--- config.mk ---
export PLATFORM = asap7
export DESIGN_NAME = gb_dma_ctrl
export DESIGN_NICKNAME = d
export VERILOG_FILES = /design/src/rtl/gb_dma_ctrl.sv
export SDC_FILE = /design/constraint.sdc
export NUM_CORES = 1
export LEC_CHECK = 0
export ABC_AREA = 0
export BUFFER_PORTS_ARGS = -buffer_cell BUFx2_ASAP7_75t_R
export CAP_MARGIN = 5
export CORE_MARGIN = 0.5
export CORE_UTILIZATION = 30
export CORNER = TC
export CTS_BUF_LIST = BUFx4_ASAP7_75t_R BUFx8_ASAP7_75t_R
export DETAILED_ROUTE_END_ITERATION = 7
export SYNTH_ARGS = -nofsm -noshare
export SYNTH_HDL_FRONTEND = slang
export SYNTH_SLANG_ARGS = --single-unit
--- constraint.sdc ---
# times in ps, capacitances in fF
create_clock -name clk -period 560 [get_ports clk]
set_input_delay 140 -clock clk [delete_from_list [all_inputs] [get_ports clk]]
set_output_delay 140 -clock clk [all_outputs]
set_load 2 [all_outputs]
--- src/rtl/gb_dma_ctrl.sv ---
// Multi-mode DMA engine: legacy OAM DMA plus CGB general-purpose and HBlank HDMA
// behind one bus-master port; the MMU hands its buses over while DMA_ACTIVE is high.
module gb_dma_ctrl #(
  parameter int BYTE_CYCLES = 4,
  parameter int SETUP_DELAY = 4,
  parameter int OAM_LEN     = 160,
  parameter int BLOCK_BYTES = 16,
  parameter bit HDMA_EN     = 1'b1
) (
  input  logic        clk,
  input  logic        rst,
  input  logic [15:0] ADDR,
  input  logic        WR,
  input  logic        RD,
  input  logic [7:0]  MMIO_DATA_out,
  output logic [7:0]  MMIO_DATA_in,
  input  logic [1:0]  PPU_MODE,
  output logic [15:0] DMA_SRC_A,
  output logic        DMA_RD,
  input  logic [7:0]  DMA_D_in,
  output logic [15:0] DMA_DST_A,
  output logic        DMA_WR,
  output logic [7:0]  DMA_D_out,
  output logic        DMA_ACTIVE,
  output logic        OAM_BUSY,
  output logic        CPU_STALL
);
  localparam int CW = 16;
  localparam int IW = 16;

  typedef enum logic [2:0] {
    S_IDLE, S_OAM_SETUP, S_OAM_XFER, S_GP_XFER, S_HB_WAIT, S_HB_XFER
  } state_t;

  state_t        r_state;
  logic [CW-1:0] r_cyc;
  logic [IW-1:0] r_idx;
  logic [15:0]   r_src, r_dst;
  logic [7:0]    r_ff46, r_h1;
  logic [3:0]    r_h2, r_h4;
  logic [4:0]    r_h3;
  logic [6:0]    r_hlen;
  logic          r_hact, r_hstop, r_cancel, r_pend;
  logic [1:0]    r_ppu_prev;

  state_t        w_nstate, w_done_state;
  logic [CW-1:0] w_ncyc;
  logic          w_wr46, w_wr51, w_wr52, w_wr53, w_wr54, w_wr55, w_cancel;
  logic          w_slot_end, w_blk_last, w_oam_last, w_hb_edge, w_nxfer;
  logic          w_xfer_st, w_hdma_st, w_adv, w_start, w_blk_done;
  logic [7:0]    w_ff55;

  assign w_wr46   = WR && (ADDR == 16'hFF46);
  assign w_wr51   = HDMA_EN && WR && (ADDR == 16'hFF51);
  assign w_wr52   = HDMA_EN && WR && (ADDR == 16'hFF52);
  assign w_wr53   = HDMA_EN && WR && (ADDR == 16'hFF53);
  assign w_wr54   = HDMA_EN && WR && (ADDR == 16'hFF54);
  assign w_wr55   = HDMA_EN && WR && (ADDR == 16'hFF55);
  assign w_cancel = w_wr55 && !MMIO_DATA_out[7];

  assign w_slot_end = (r_cyc == CW'(BYTE_CYCLES - 1));
  assign w_blk_last = (r_idx == IW'(BLOCK_BYTES - 1));
  assign w_oam_last = (r_idx == IW'(OAM_LEN - 1));
  assign w_hb_edge  = (r_ppu_prev != 2'd0) && (PPU_MODE == 2'd0);
  assign w_xfer_st  = (r_state == S_OAM_XFER) || (r_state == S_GP_XFER) || (r_state == S_HB_XFER);
  assign w_hdma_st  = (r_state == S_GP_XFER) || (r_state == S_HB_WAIT) || (r_state == S_HB_XFER);
  // a page rewrite abandons the slot in flight, so its counters must not advance
  assign w_adv      = w_slot_end && w_xfer_st && !((r_state == S_OAM_XFER) && w_wr46);
  assign w_start    = (r_state == S_IDLE) && w_wr55;
  assign w_blk_done = w_blk_last &&
                      ((r_hlen == 7'd0) || ((r_state == S_HB_XFER) && (r_cancel || w_cancel)));
  assign w_done_state = (r_pend || w_wr46) ? S_OAM_SETUP : S_IDLE;

  always_comb begin
    w_nstate = r_state;
    w_ncyc   = r_cyc + CW'(1);
    unique case (r_state)
      S_IDLE: begin
        w_ncyc = '0;
        if (w_wr46)      w_nstate = S_OAM_SETUP;
        else if (w_wr55) w_nstate = MMIO_DATA_out[7] ? S_HB_WAIT : S_GP_XFER;
      end
      S_OAM_SETUP: begin
        if (w_wr46) w_ncyc = '0;
        else if (r_cyc == CW'(SETUP_DELAY - 1)) begin
          w_nstate = S_OAM_XFER;
          w_ncyc   = '0;
        end
      end
      S_OAM_XFER: begin
        if (w_wr46) begin
          w_nstate = S_OAM_SETUP;
          w_ncyc   = '0;
        end else if (w_slot_end) begin
          w_ncyc = '0;
          if (w_oam_last) w_nstate = S_IDLE;
        end
      end
      S_GP_XFER, S_HB_XFER: begin
        if (w_slot_end) begin
          w_ncyc = '0;
          if (w_blk_done)                            w_nstate = w_done_state;
          else if (w_blk_last && r_state == S_HB_XFER) w_nstate = S_HB_WAIT;
        end
      end
      S_HB_WAIT: begin
        w_ncyc = '0;
        if (w_cancel)       w_nstate = w_done_state;
        else if (w_hb_edge) w_nstate = S_HB_XFER;
      end
      default: begin
        w_nstate = S_IDLE;
        w_ncyc   = '0;
      end
    endcase
  end

  assign w_nxfer = (w_nstate == S_OAM_XFER) || (w_nstate == S_GP_XFER) || (w_nstate == S_HB_XFER);

  always_ff @(posedge clk or posedge rst) begin
    if (rst) begin
      r_state    <= S_IDLE;
      r_cyc      <= '0;
      r_idx      <= '0;
      r_src      <= '0;
      r_dst      <= '0;
      r_ff46     <= '0;
      r_h1       <= '0;
      r_h2       <= '0;
      r_h3       <= '0;
      r_h4       <= '0;
      r_hlen     <= '0;
      r_hact     <= 1'b0;
      r_hstop    <= 1'b0;
      r_cancel   <= 1'b0;
      r_pend     <= 1'b0;
      r_ppu_prev <= '0;
      DMA_ACTIVE <= 1'b0;
      DMA_RD     <= 1'b0;
      DMA_WR     <= 1'b0;
      OAM_BUSY   <= 1'b0;
      CPU_STALL  <= 1'b0;
    end else begin
      r_state    <= w_nstate;
      r_cyc      <= w_ncyc;
      r_ppu_prev <= PPU_MODE;
      DMA_ACTIVE <= w_nxfer;
      DMA_RD     <= w_nxfer;
      DMA_WR     <= w_nxfer && (w_ncyc == CW'(BYTE_CYCLES - 1));
      OAM_BUSY   <= (w_nstate == S_OAM_XFER);
      CPU_STALL  <= (w_nstate == S_GP_XFER) || (w_nstate == S_HB_XFER);

      if (w_wr46) r_ff46 <= MMIO_DATA_out;
      if (w_wr51) r_h1   <= MMIO_DATA_out;
      if (w_wr52) r_h2   <= MMIO_DATA_out[7:4];
      if (w_wr53) r_h3   <= MMIO_DATA_out[4:0];
      if (w_wr54) r_h4   <= MMIO_DATA_out[7:4];

      if (w_wr46 && w_hdma_st)          r_pend <= 1'b1;
      else if (r_state == S_OAM_SETUP)  r_pend <= 1'b0;

      if (w_start) begin
        r_src    <= {r_h1, r_h2, 4'h0};
        r_dst    <= {3'b100, r_h3, r_h4, 4'h0};
        r_hlen   <= MMIO_DATA_out[6:0];
        r_hact   <= 1'b1;
        r_hstop  <= 1'b0;
        r_cancel <= 1'b0;
        r_idx    <= '0;
      end

      if (r_state == S_OAM_SETUP && w_nstate == S_OAM_XFER) begin
        r_src <= {r_ff46, 8'h00};
        r_dst <= 16'hFE00;
        r_idx <= '0;
      end

      if (w_adv) begin
        r_src <= r_src + 16'd1;
        if (r_state == S_OAM_XFER) begin
          r_dst <= r_dst + 16'd1;
          r_idx <= r_idx + IW'(1);
        end else begin
          // VRAM destination wraps inside 8000-9FFF
          r_dst <= {3'b100, r_dst[12:0] + 13'd1};
          r_idx <= w_blk_last ? '0 : r_idx + IW'(1);
          if (w_blk_last) begin
            if (r_hlen == 7'd0) begin
              r_hact  <= 1'b0;
              r_hstop <= 1'b0;
            end else begin
              r_hlen <= r_hlen - 7'd1;
              if (r_state == S_HB_XFER && (r_cancel || w_cancel)) begin
                r_hact  <= 1'b0;
                r_hstop <= 1'b1;
              end
            end
          end
        end
      end

      if (r_state == S_HB_XFER && w_cancel) r_cancel <= 1'b1;
      if (r_state == S_HB_WAIT && w_cancel) begin
        r_hact  <= 1'b0;
        r_hstop <= 1'b1;
      end
    end
  end

  assign DMA_SRC_A = r_src;
  assign DMA_DST_A = r_dst;
  assign DMA_D_out = DMA_WR ? DMA_D_in : 8'h00;
  assign w_ff55    = r_hact ? {1'b0, r_hlen} : (r_hstop ? {1'b1, r_hlen} : 8'hFF);

  always_comb begin
    MMIO_DATA_in = 8'h00;
    if (RD) begin
      MMIO_DATA_in = 8'hFF;
      if (ADDR == 16'hFF46)                 MMIO_DATA_in = r_ff46;
      else if (HDMA_EN && ADDR == 16'hFF55) MMIO_DATA_in = w_ff55;
    end
  end
endmodule
### Word-level counts from Yosys, hierarchy flattened

Index checks and enable logic that the tools add are counted.

| operators by class | value |
|---|---|
| $add $sub $neg | 6 |
| equality and inequality tests | 18 |
| multiplexer cells | 59 |
| reductions and logical operators | 41 |

Operator list:

| kind | number |
|---|---|
| two-way mux 16 bit | 14 |
| == test 16 bit (second input constant) | 6 |
| adder 16 x 1 -> 16 bit (second input constant) | 4 |
| two-way mux 7 bit | 6 |
| two-way mux 8 bit | 5 |
| two-way mux 3 bit | 13 |
| == test 16 x 2 -> 1 bit (second input constant) | 2 |
| case mux 16 bit (2 select lines) | 1 |
| logical AND 1 bit | 20 |
| two-way mux 1 bit | 19 |
| == test 16 x 4 -> 1 bit (second input constant) | 1 |
| == test 16 x 8 -> 1 bit (second input constant) | 1 |
| case mux 3 bit (5 select lines) | 1 |
| adder 13 x 1 -> 13 bit (second input constant) | 1 |
| == test 3 x 2 -> 1 bit (second input constant) | 4 |
| logical OR 1 bit | 10 |
| == test 3 bit (second input constant) | 3 |
| zero test 7 bit | 1 |
| subtractor 7 x 1 -> 7 bit (second input constant) | 1 |
| nonzero test 2 bit | 3 |
| OR reduction 2 bit | 2 |
| == test 3 x 1 -> 1 bit (second input constant) | 1 |
| zero test 3 bit | 1 |
| nonzero test 3 bit | 1 |
| 2 further kinds | 3 |

| word-level totals | value |
|---|---|
| flip-flop bits (word level) | 113 |
| logic and storage cells | 144 |

### Logic depth before layout (Yosys ltp)

Gate-level depths: netlist of run 1.

| depth | value |
|---|---|
| depth after elaboration | 14 |
| mapped depth | 10 |

### Least setup slack after synthesis of run 1

No wires, ideal clock.

| timing | value |
|---|---|
| kind | input -> output |
| start | in ADDR[11] |
| end | out MMIO_DATA_in[4] |
| data arrival time | 395.8 ps |
| slack | 24.2 ps |
| stages on the path | 9 |
| path through | AND4x1 -> AND2x2 -> AND3x1 -> BUFx2 -> INVx1 -> OA211x2 -> BUFx2 -> AO221x1 -> INVx1 |

| between the ends | value |
|---|---|
| cells in the longest elaborated chain, start to end | 4 |
| elaborated cells on any way between the ends | 5 |
| those cells by class | eq/ne: 2; mux: 3 |

Ends and longest elaborated chain:

| what | RTL line | source |
|---|---|---|
| from (decl) | 12 | `input logic [15:0] ADDR,` |
| == test 16 bit | 220 | `else if (HDMA_EN && ADDR == 16'hFF55) MMIO_DATA_in = w_ff55;` |
| two-way mux 8 bit | 220 |  |
| two-way mux 8 bit * | 219 | `if (ADDR == 16'hFF46) MMIO_DATA_in = r_ff46;` |
| two-way mux 8 bit * | 217 | `if (RD) begin` |
| to (decl) | 16 | `output logic [7:0] MMIO_DATA_in,` |

Mark *: on every way between the ends. The rest lies on a longest branch, timed or not.

### Worst setup path after layout of run 1

| timing | value |
|---|---|
| start | in ADDR[11] |
| end | out MMIO_DATA_in[6] |

The elaborated chain is that of the path after synthesis.

==> flow_summary.ini, run 1 <==
[run_status]
outcome = finished clean

[yosys]
synthXorXnorAreaFrac_pct = 0.950
synth_comb_area_leader = simple AND/OR/NAND/NOR gates
ys.flop_type = DFFASRHQNx1
synth_fa_ha_area_share_pct = 0
yosys.cell_types.count = 35
postSynthCellCount = 760
ys_async_sr_fraction_pct = 100
synth_compound_area_share_pct = 23.6
avgSynthCellArea_um2 = 0.133
synthSimpleGateAreaFrac_pct = 25.9
synth_area_um2 = 101
ys_seq_area_share_pct = 42.3
ys.warnings.count = 1
ys_seq_elements = 113

[floorplan]
dieArea_um2 = 375
fp.dieH_um = 19.4
die_w_um = 19.4
placementRows = 67
core_um2 = 331
io_pins = 91
start_util_pct = 30.6

[place]
dp_hpwl_mm = 1.63
gp_congestion = 0.555
place_ws_ps = 40.5
portBuffers = 90
dpl.cell_count = 1067

[power_and_ir_drop]
powerDensity_nw_per_um2 = 6360
p_leak_nw = 96.1
ir_worst_vdd_uv = 1820

[finish]
drive_gt1_share_pct = 27.9
area_growth_pct = 17.5
num_antenna_cells = 0
final_cells = 1099
fin_nets = 990

[sta]
final_max_slew_viol_count = 0
fmax_mhz = 1930
hold_viol = 0
worst_slew_pin_slew_ps = 198
grt_setup_unrepaired = false
post-route-min-period_ps = 518
min_period_over_period_pct = 92.5
setup_slack_ps = 42.1
slew_headroom_pct = 38.0
fin_setup_tns_ps = 0
setup_viol = 0
fin_skew_ps = 5.29

[routing]
first_pass_iters = 4
vias = 7988
avgViaCountPerCell = 7.27
remaining_drc_errors = 0
wl_mm = 2.30
wl_per_cell_um = 2.09
antenna_left = 0
drtIter0Drc = 240

[clock_tree]
htree_levels = 4
cts_tree = built
cts_hold_buf = 0
cts_setup_buffers = 0
cts.sinks = 113
cts.path.max_buffers = 2
cts.clk_slew.worst_paths_ps = 15
cts_root_buf = BUFx4
worstSkewPairLatency_ps = 79
cts_resized = 0
cts_buffers = 17

[min_path]
hold_start = DMA_SRC_A[13]
min_delay_path_depth = 1
min_path_type = reg2reg
whs_endpoint = DMA_SRC_A[13]

[global_routing]
global_route.usage.total_pct = 7.57
grt_max_degree = 114
grt_pass1_wl_mm = 3.59
grt_pass1_vias = 6904
grt-ovfl-total = 0

[setup_path]
required_ps = 420
r2r-end = DMA_WR
cp-end-kind = output pin
worst-setup-path-type = in2out
worstPathArrival_ps = 378
reg2reg_slack_ps = 119
r2r_cells = 8
worstPathMaxFanout = 6
timing.rr.start = r_cyc[0]
start_kind = input pin

[job]
max_cap_violations = 0
-- metal layers --
layer,track usage (%),wire [um],vias up
M1,-,-,2935
M2,19.3,997,4504
M3,14.2,1080,473
M4,1.77,162,76
M5,2.06,61,0
M6,0,0,0
M7,0,0,-
-- flip-flops by register name, indices dropped and copies added (netlist names), 2 cells and up --
signal	cells
DMA_DST_A	16
DMA_SRC_A	16
r_cyc	16
r_idx	16
r_ff46	8
r_h1	8
r_hlen	7
r_h3	5
r_h2	4
r_h4	4
r_state	3
r_ppu_prev	2
-- cell usage in the layout (no fill, tap or decap), types with 5 or more instances in the layout --
cell type,instances
AO32x1,10
AND4x1,20
AND2x2,36
OR4x1,22
NOR2x1,15
BUFx2,90
AOI21x1,17
BUFx8,18
DFFASRHQNx1,113
TIEHIx1,113
INVx1,90
INVx2,5
OR5x1,5
AND5x1,8
NAND2x1,61
OAI21x1,22
AND3x1,40
XOR2x2,6
AO221x1,10
OR2x2,19
AO21x1,89
BUFx4,5
BUFx3,12
OA211x2,9
OA21x2,57
OR3x1,47
-- cells by family after synthesis --
group / Yosys count
xor+xnor: 6
flops: 113
simple gates: 281
other cells: 1
buf+inv: 134
compound gates: 225
-- worst max path at each step --
stage,start,endpoint,depth (start not counted)
after global routing,ADDR[11],MMIO_DATA_in[6],9
final,ADDR[11],MMIO_DATA_in[6],9
after global placement,ADDR[11],MMIO_DATA_in[6],9
after floorplan,ADDR[11],MMIO_DATA_in[4],9
after CTS,ADDR[11],MMIO_DATA_in[6],9
after detailed placement,ADDR[11],MMIO_DATA_in[6],9
-- Yosys cell counts (17+ instances only) --
cell type	count	area [um2]
AND4x1	20	2.04
OR3x1	47	4.11
AO21x1	89	7.79
INVx1	91	3.98
NAND2x1	61	5.34
AOI21x1	17	1.98
AND3x1	40	3.50
DFFASRHQNx1	113	42.8
OR2x2	19	1.66
OAI21x1	22	2.57
OR4x1	22	2.25
BUFx2	38	2.77
AND2x2	36	3.15
OA21x2	57	5.82
-- area by class of cell --
cell class	instances	area [um2]
Tie cell	113	4.94
Timing Repair Buffer	103	7.81
Multi-Input combinational cell	512	51.1
Inverter	92	4.07
Tap cell	134	3.91
Fill cell	1673	212
Clock inverter	9	0.700
Sequential cell	113	42.8
Clock buffer	23	3.66
-- critical path, stage by stage --
cell	delay, ps
BUFx2	13
AND4x1	47
AND2x2	33
AND3x1	30
INVx1	9
OA211x2	37
BUFx3	27
AOI21x1	15
BUFx2	24
-- per-stage QoR --
| step | util (%) | hold WS (ps) | instance area [um2] | total power [mW] |
|---|---|---|---|---|
| 2_1_floorplan | - | 57.8 | 106 | 0.476 |
| 3_5_place_dp | 34.6 | 60.1 | 115 | 0.533 |
| 5_1_grt | 36.0 | 57.0 | 119 | 0.785 |
| 4_1_cts | 36.0 | 59.2 | 119 | 0.762 |
| 3_3_place_gp | 34.6 | 59.7 | 115 | 0.531 |
| 6_report | 36.0 | 59.6 | 119 | 0.758 |
-- report_power, final --
group	switching, mW	internal (mW)	leakage (nW)	total, mW
Sequential	0.0393	0.226	19.3	0.265
Clock	0.0995	0.130	5.66	0.229
Combinational	0.146	0.117	71.1	0.263
Power figures use the tool's default switching activity.
==> inputs of run 2 (changes only) <==
--- a/config.mk
+++ b/config.mk
@@ -11,7 +11,7 @@
 export CORE_MARGIN = 0.5
 export CORE_UTILIZATION = 30
 export CORNER = TC
-export CTS_BUF_LIST = BUFx4_ASAP7_75t_R BUFx8_ASAP7_75t_R
+export CTS_BUF_LIST = BUFx8_ASAP7_75t_R BUFx16f_ASAP7_75t_R
 export DETAILED_ROUTE_END_ITERATION = 7
 export SYNTH_ARGS = -nofsm -noshare
 export SYNTH_HDL_FRONTEND = slang
==> flow_summary.ini, run 2 (synthesis gave the netlist of run 1 again) <==
[routing]
m3_wirelength_mm = 1.07
first_pass_iters = 4
antenna_left = 0
wl_m4_um = 180
wl_mm = 2.29
wl_m2_um = 983
vias = 7884
drtIter0Drc = 267
remaining_drc_errors = 0
avgViaCountPerCell = 7.17
wl_per_cell_um = 2.08

[sta]
fin_setup_tns_ps = 0
grt_setup_unrepaired = false
worst_slew_pin_slew_ps = 181
slew_headroom_pct = 43.6
final_max_slew_viol_count = 0
setup_viol = 0
min_period_over_period_pct = 92.4
fin_skew_ps = 7.10
post-route-min-period_ps = 517
hold_viol = 0
fmax_mhz = 1930

[finish]
fin_nets = 990
fill_cells = 1668
mostFrequentLayoutCells = 113 x DFFASRHQNx1, 113 x TIEHIx1, 94 x INVx1
area_growth_pct = 19.7
drive_gt1_share_pct = 27.5
utilization_pct = 36.6
num_antenna_cells = 0

[min_path]
hold_start = DMA_SRC_A[13]
min_delay_path_depth = 1
whs_endpoint = DMA_SRC_A[13]
min_path_type = reg2reg

[global_routing]
grt_pass1_vias = 6888
grt_max_degree = 114
grt_pass1_wl_mm = 3.60
global_route.usage.total_pct = 7.58
grt-ovfl-total = 0

[setup_path]
worstPathArrival_ps = 377
timing.rr.start = r_cyc[0]
start_kind = input pin
reg2reg_slack_ps = 117
worstPathMaxFanout = 6
required_ps = 420
r2r_cells = 8
cp-end-kind = output pin
r2r-end = DMA_WR
worst-setup-path-type = in2out

[floorplan]
die_w_um = 19.4
core_um2 = 331
start_util_pct = 30.6
fp.dieH_um = 19.4
dieArea_um2 = 375
placementRows = 67
io_pins = 91

[clock_tree]
cts_tree = built
cts.sinks = 113
cts.clk_slew.worst_paths_ps = 11
cts_buffers = 17
cts_resized = 0
worstSkewPairLatency_ps = 78
cts.path.max_buffers = 2
cts_root_buf = BUFx8
htree_levels = 4
cts_hold_buf = 0
cts_setup_buffers = 0

[place]
portBuffers = 90
dp_hpwl_mm = 1.63
gp_congestion = 0.555

[run_status]
outcome = finished clean

[job]
max_cap_violations = 0

[power_and_ir_drop]
ir_worst_vdd_uv = 3090
powerDensity_nw_per_um2 = 7170
p_leak_nw = 100
==> run 2: cell count changes in the layout (fill, tap and decap cells not counted), sizes merged <==
cell and change:
BUF -4, INV +4
==> run 2: metrics by stage <==
step	total power, mW	std cells	hold slack, ps	cell area [um2]	setup WS (ps)
5_1_grt	0.899	1099	61.1	121	32.8
2_1_floorplan	0.476	872	57.8	106	24.2
6_report	0.869	1099	59.6	121	42.6
3_3_place_gp	0.531	1067	59.7	115	42.1
4_1_cts	0.875	1099	59.9	121	40.4
3_5_place_dp	0.533	1067	60.1	115	40.5
==> run 2: final cells by class <==
type / instances / area [um2] / share of cell area (%)
Clock buffer: 19 / 5.66 / 4.67
Sequential cell: 113 / 42.8 / 35.3
Tie cell: 113 / 4.94 / 4.08
Multi-Input combinational cell: 512 / 51.1 / 42.2
Timing Repair Buffer: 103 / 7.81 / 6.45
Clock inverter: 13 / 0.875 / 0.722
Inverter: 92 / 4.07 / 3.36
Tap cell: 134 / 3.91 / 3.22
==> run 2: how the worst max path moves through the flow <==
stage / start / endpoint / slack [ps]
detailed placement: ADDR[11] / MMIO_DATA_in[6] / 41
CTS: ADDR[11] / MMIO_DATA_in[6] / 40
finish: ADDR[11] / MMIO_DATA_in[6] / 43
global placement: ADDR[11] / MMIO_DATA_in[6] / 42
global route: ADDR[11] / MMIO_DATA_in[6] / 33
floorplan: ADDR[11] / MMIO_DATA_in[4] / 24
==> run 2: metal layers <==
layer | share of wire [%] | global-route usage (%) | vias to the layer above
M2 | 43 | 19.4 | 4383
M4 | 7.9 | 1.80 | 70
M7 | 0 | 0 | -
M1 | - | - | 2935
M6 | 0 | 0 | 0
M3 | 47 | 14.1 | 496
M5 | 2.5 | 1.96 | 0
==> run 2: power breakdown <==
part / leakage [nW] / internal, mW / switching (mW)
registers: 19.3 / 0.227 / 0.0393
logic: 71.1 / 0.117 / 0.145
clock network: 9.77 / 0.220 / 0.121
total: 100 / 0.564 / 0.305
==> run 2: worst max-delay path: stages <==
cell     delay (ps)
BUFx2            13
AND4x1           47
AND2x2           33
AND3x1           30
INVx1             9
OA211x2          37
BUFx3            27
AOI21x1          15
BUFx2            24
==> inputs of run 3 (changes only) <==
--- a/config.mk
+++ b/config.mk
@@ -5,13 +5,12 @@
 export SDC_FILE = /design/constraint.sdc
 export NUM_CORES = 1
 export LEC_CHECK = 0
-export ABC_AREA = 0
 export BUFFER_PORTS_ARGS = -buffer_cell BUFx2_ASAP7_75t_R
 export CAP_MARGIN = 5
 export CORE_MARGIN = 0.5
 export CORE_UTILIZATION = 30
 export CORNER = TC
-export CTS_BUF_LIST = BUFx8_ASAP7_75t_R BUFx16f_ASAP7_75t_R
+export CTS_BUF_LIST = BUFx4_ASAP7_75t_R
 export DETAILED_ROUTE_END_ITERATION = 7
 export SYNTH_ARGS = -nofsm -noshare
 export SYNTH_HDL_FRONTEND = slang
==> flow_summary.ini, run 3 (synthesis gave the netlist of run 1 again) <==
[run_status]
outcome = finished clean

[sta]
fin_skew_ps = 6.04
slew_headroom_pct = 16.7
hold_viol = 0
grt_setup_unrepaired = false
min_period_over_period_pct = 92.4
fin_setup_tns_ps = 0
post-route-min-period_ps = 517
setup_viol = 0
final_max_slew_viol_count = 0
worst_slew_pin_slew_ps = 267
fmax_mhz = 1930

[finish]
area_growth_pct = 16.2
fin_nets = 990
multi_input_area_um2 = 51.1
fill_cells = 1673
seq_area_um2 = 42.8
drive_gt1_share_pct = 27.9
mostFrequentLayoutCells = 113 x DFFASRHQNx1, 113 x TIEHIx1, 90 x INVx1, 90 x BUFx2, 89 x AO21x1
num_antenna_cells = 0

[clock_tree]
cts_root_buf = BUFx4
cts_hold_buf = 0
worstSkewPairLatency_ps = 75
cts_resized = 0
cts_setup_buffers = 0
htree_levels = 4
cts_tree = built
cts_buffers = 17
cts.sinks = 113
cts.path.max_buffers = 2
cts.clk_slew.worst_paths_ps = 20

[floorplan]
die_w_um = 19.4
start_util_pct = 30.6
dieArea_um2 = 375
io_pins = 91
placementRows = 67
core_um2 = 331
fp.dieH_um = 19.4

[routing]
remaining_drc_errors = 0
wl_m2_um = 993
first_pass_iters = 4
vias = 7884
wl_per_cell_um = 2.08
m3_wirelength_mm = 1.06
avgViaCountPerCell = 7.17
drtIter0Drc = 217
antenna_left = 0
wl_m4_um = 172
wl_mm = 2.29

[setup_path]
worstPathArrival_ps = 377
r2r_cells = 8
worst-setup-path-type = in2out
crit_slowest_cell = AND4x1
slowest_delay_ps = 47
start_kind = input pin
crit_path_frequent_cell = BUFx2
worstPathMaxFanout = 6
cp-end-kind = output pin
crit_chain = BUFx2 -> AND4x1 -> AND2x2 -> AND3x1 -> INVx1 -> OA211x2 -> BUFx3 -> AOI21x1 -> BUFx2
required_ps = 420

[power_and_ir_drop]
powerDensity_nw_per_um2 = 5910
p_seq_share_pct = 38.0
ir_worst_vdd_uv = 1710
finalPower_mw = 0.695
pwr-share-comb_pct = 37.8
switchingPower_mw = 0.279
p_leak_nw = 93.8
swShare_pct = 40.2
power_frac_clock_pct = 24.2
p_int_mw = 0.416

[job]
max_cap_violations = 0

[global_routing]
grt_max_degree = 114
grt_pass1_vias = 6844
global_route.usage.total_pct = 7.55
grt_pass1_wl_mm = 3.58
grt-ovfl-total = 0

[place]
dp_hpwl_mm = 1.63
portBuffers = 90
gp_congestion = 0.555

[min_path]
min_path_type = reg2reg
min_delay_path_depth = 1
==> run 3: changes by cell type in the layout (fill, tap and decap cells not counted) <==
cell | previous run | this run
INVx1 | 94 | 90
BUFx16f | 16 | 0
BUFx8 | 3 | 0
BUFx4 | 0 | 21
INVx2 | 5 | 7
==> run 3: worst paths after layout <==
kind / from / slack [ps] / to
worst min register to register: DMA_SRC_A[13] / 59 / DMA_SRC_A[13]
worst max-delay path: ADDR[11] / 43 / MMIO_DATA_in[6]
worst max register to register: r_cyc[0] / 120 / DMA_WR
worst min-delay path: DMA_SRC_A[13] / 59 / DMA_SRC_A[13]
min in group asynchronous: rst / 90 / DMA_DST_A[15]
max in group asynchronous: rst / 381 / r_cyc[0]
==> run 3: area by class of cell <==
| class | count | area share (%) |
|---|---|---|
| Timing Repair Buffer | 103 | 6.64 |
| Tie cell | 113 | 4.20 |
| Multi-Input combinational cell | 512 | 43.5 |
| Clock buffer | 21 | 1.82 |
| Tap cell | 134 | 3.32 |
| Clock inverter | 11 | 0.694 |
| Sequential cell | 113 | 36.4 |
| Inverter | 92 | 3.46 |
==> run 3: through the flow <==
step / instances / setup slack [ps] / cell area [um2] / hold WS [ps] / util [%]
3_3_place_gp: 1067 / 42.1 / 115 / 59.7 / 34.6
2_1_floorplan: 872 / 24.2 / 106 / 57.8 / -
6_report: 1099 / 42.6 / 118 / 59.5 / 35.5
5_1_grt: 1099 / 32.8 / 118 / 59.3 / 35.5
4_1_cts: 1099 / 40.4 / 118 / 59.6 / 35.5
3_5_place_dp: 1067 / 40.5 / 115 / 60.1 / 34.6
==> run 3: power groups by stage <==
stage | Sequential (mW) | Clock [mW] | Combinational, mW
2_1_floorplan | 0.256 | 0 | 0.220
3_3_place_gp | 0.269 | 0 | 0.262
3_5_place_dp | 0.269 | 0 | 0.264
4_1_cts | 0.264 | 0.172 | 0.264
5_1_grt | 0.267 | 0.178 | 0.277
6_report | 0.264 | 0.168 | 0.263
==> run 3: per-layer routing <==
layer	vias to the layer above	GRT usage, %	share of wire, %
M1	2935	-	-
M7	-	0	0
M6	0	0	0
M4	72	1.83	7.5
M2	4412	19.3	43
M5	0	1.96	2.6
M3	465	14.0	46
==> run 3: critical path, delay by kind of cell <==
family	cells	cell delay, ps
buffers and inverters	4	73
AND/OR/NAND/NOR	3	110
AO/OA/AOI/OAI	2	52
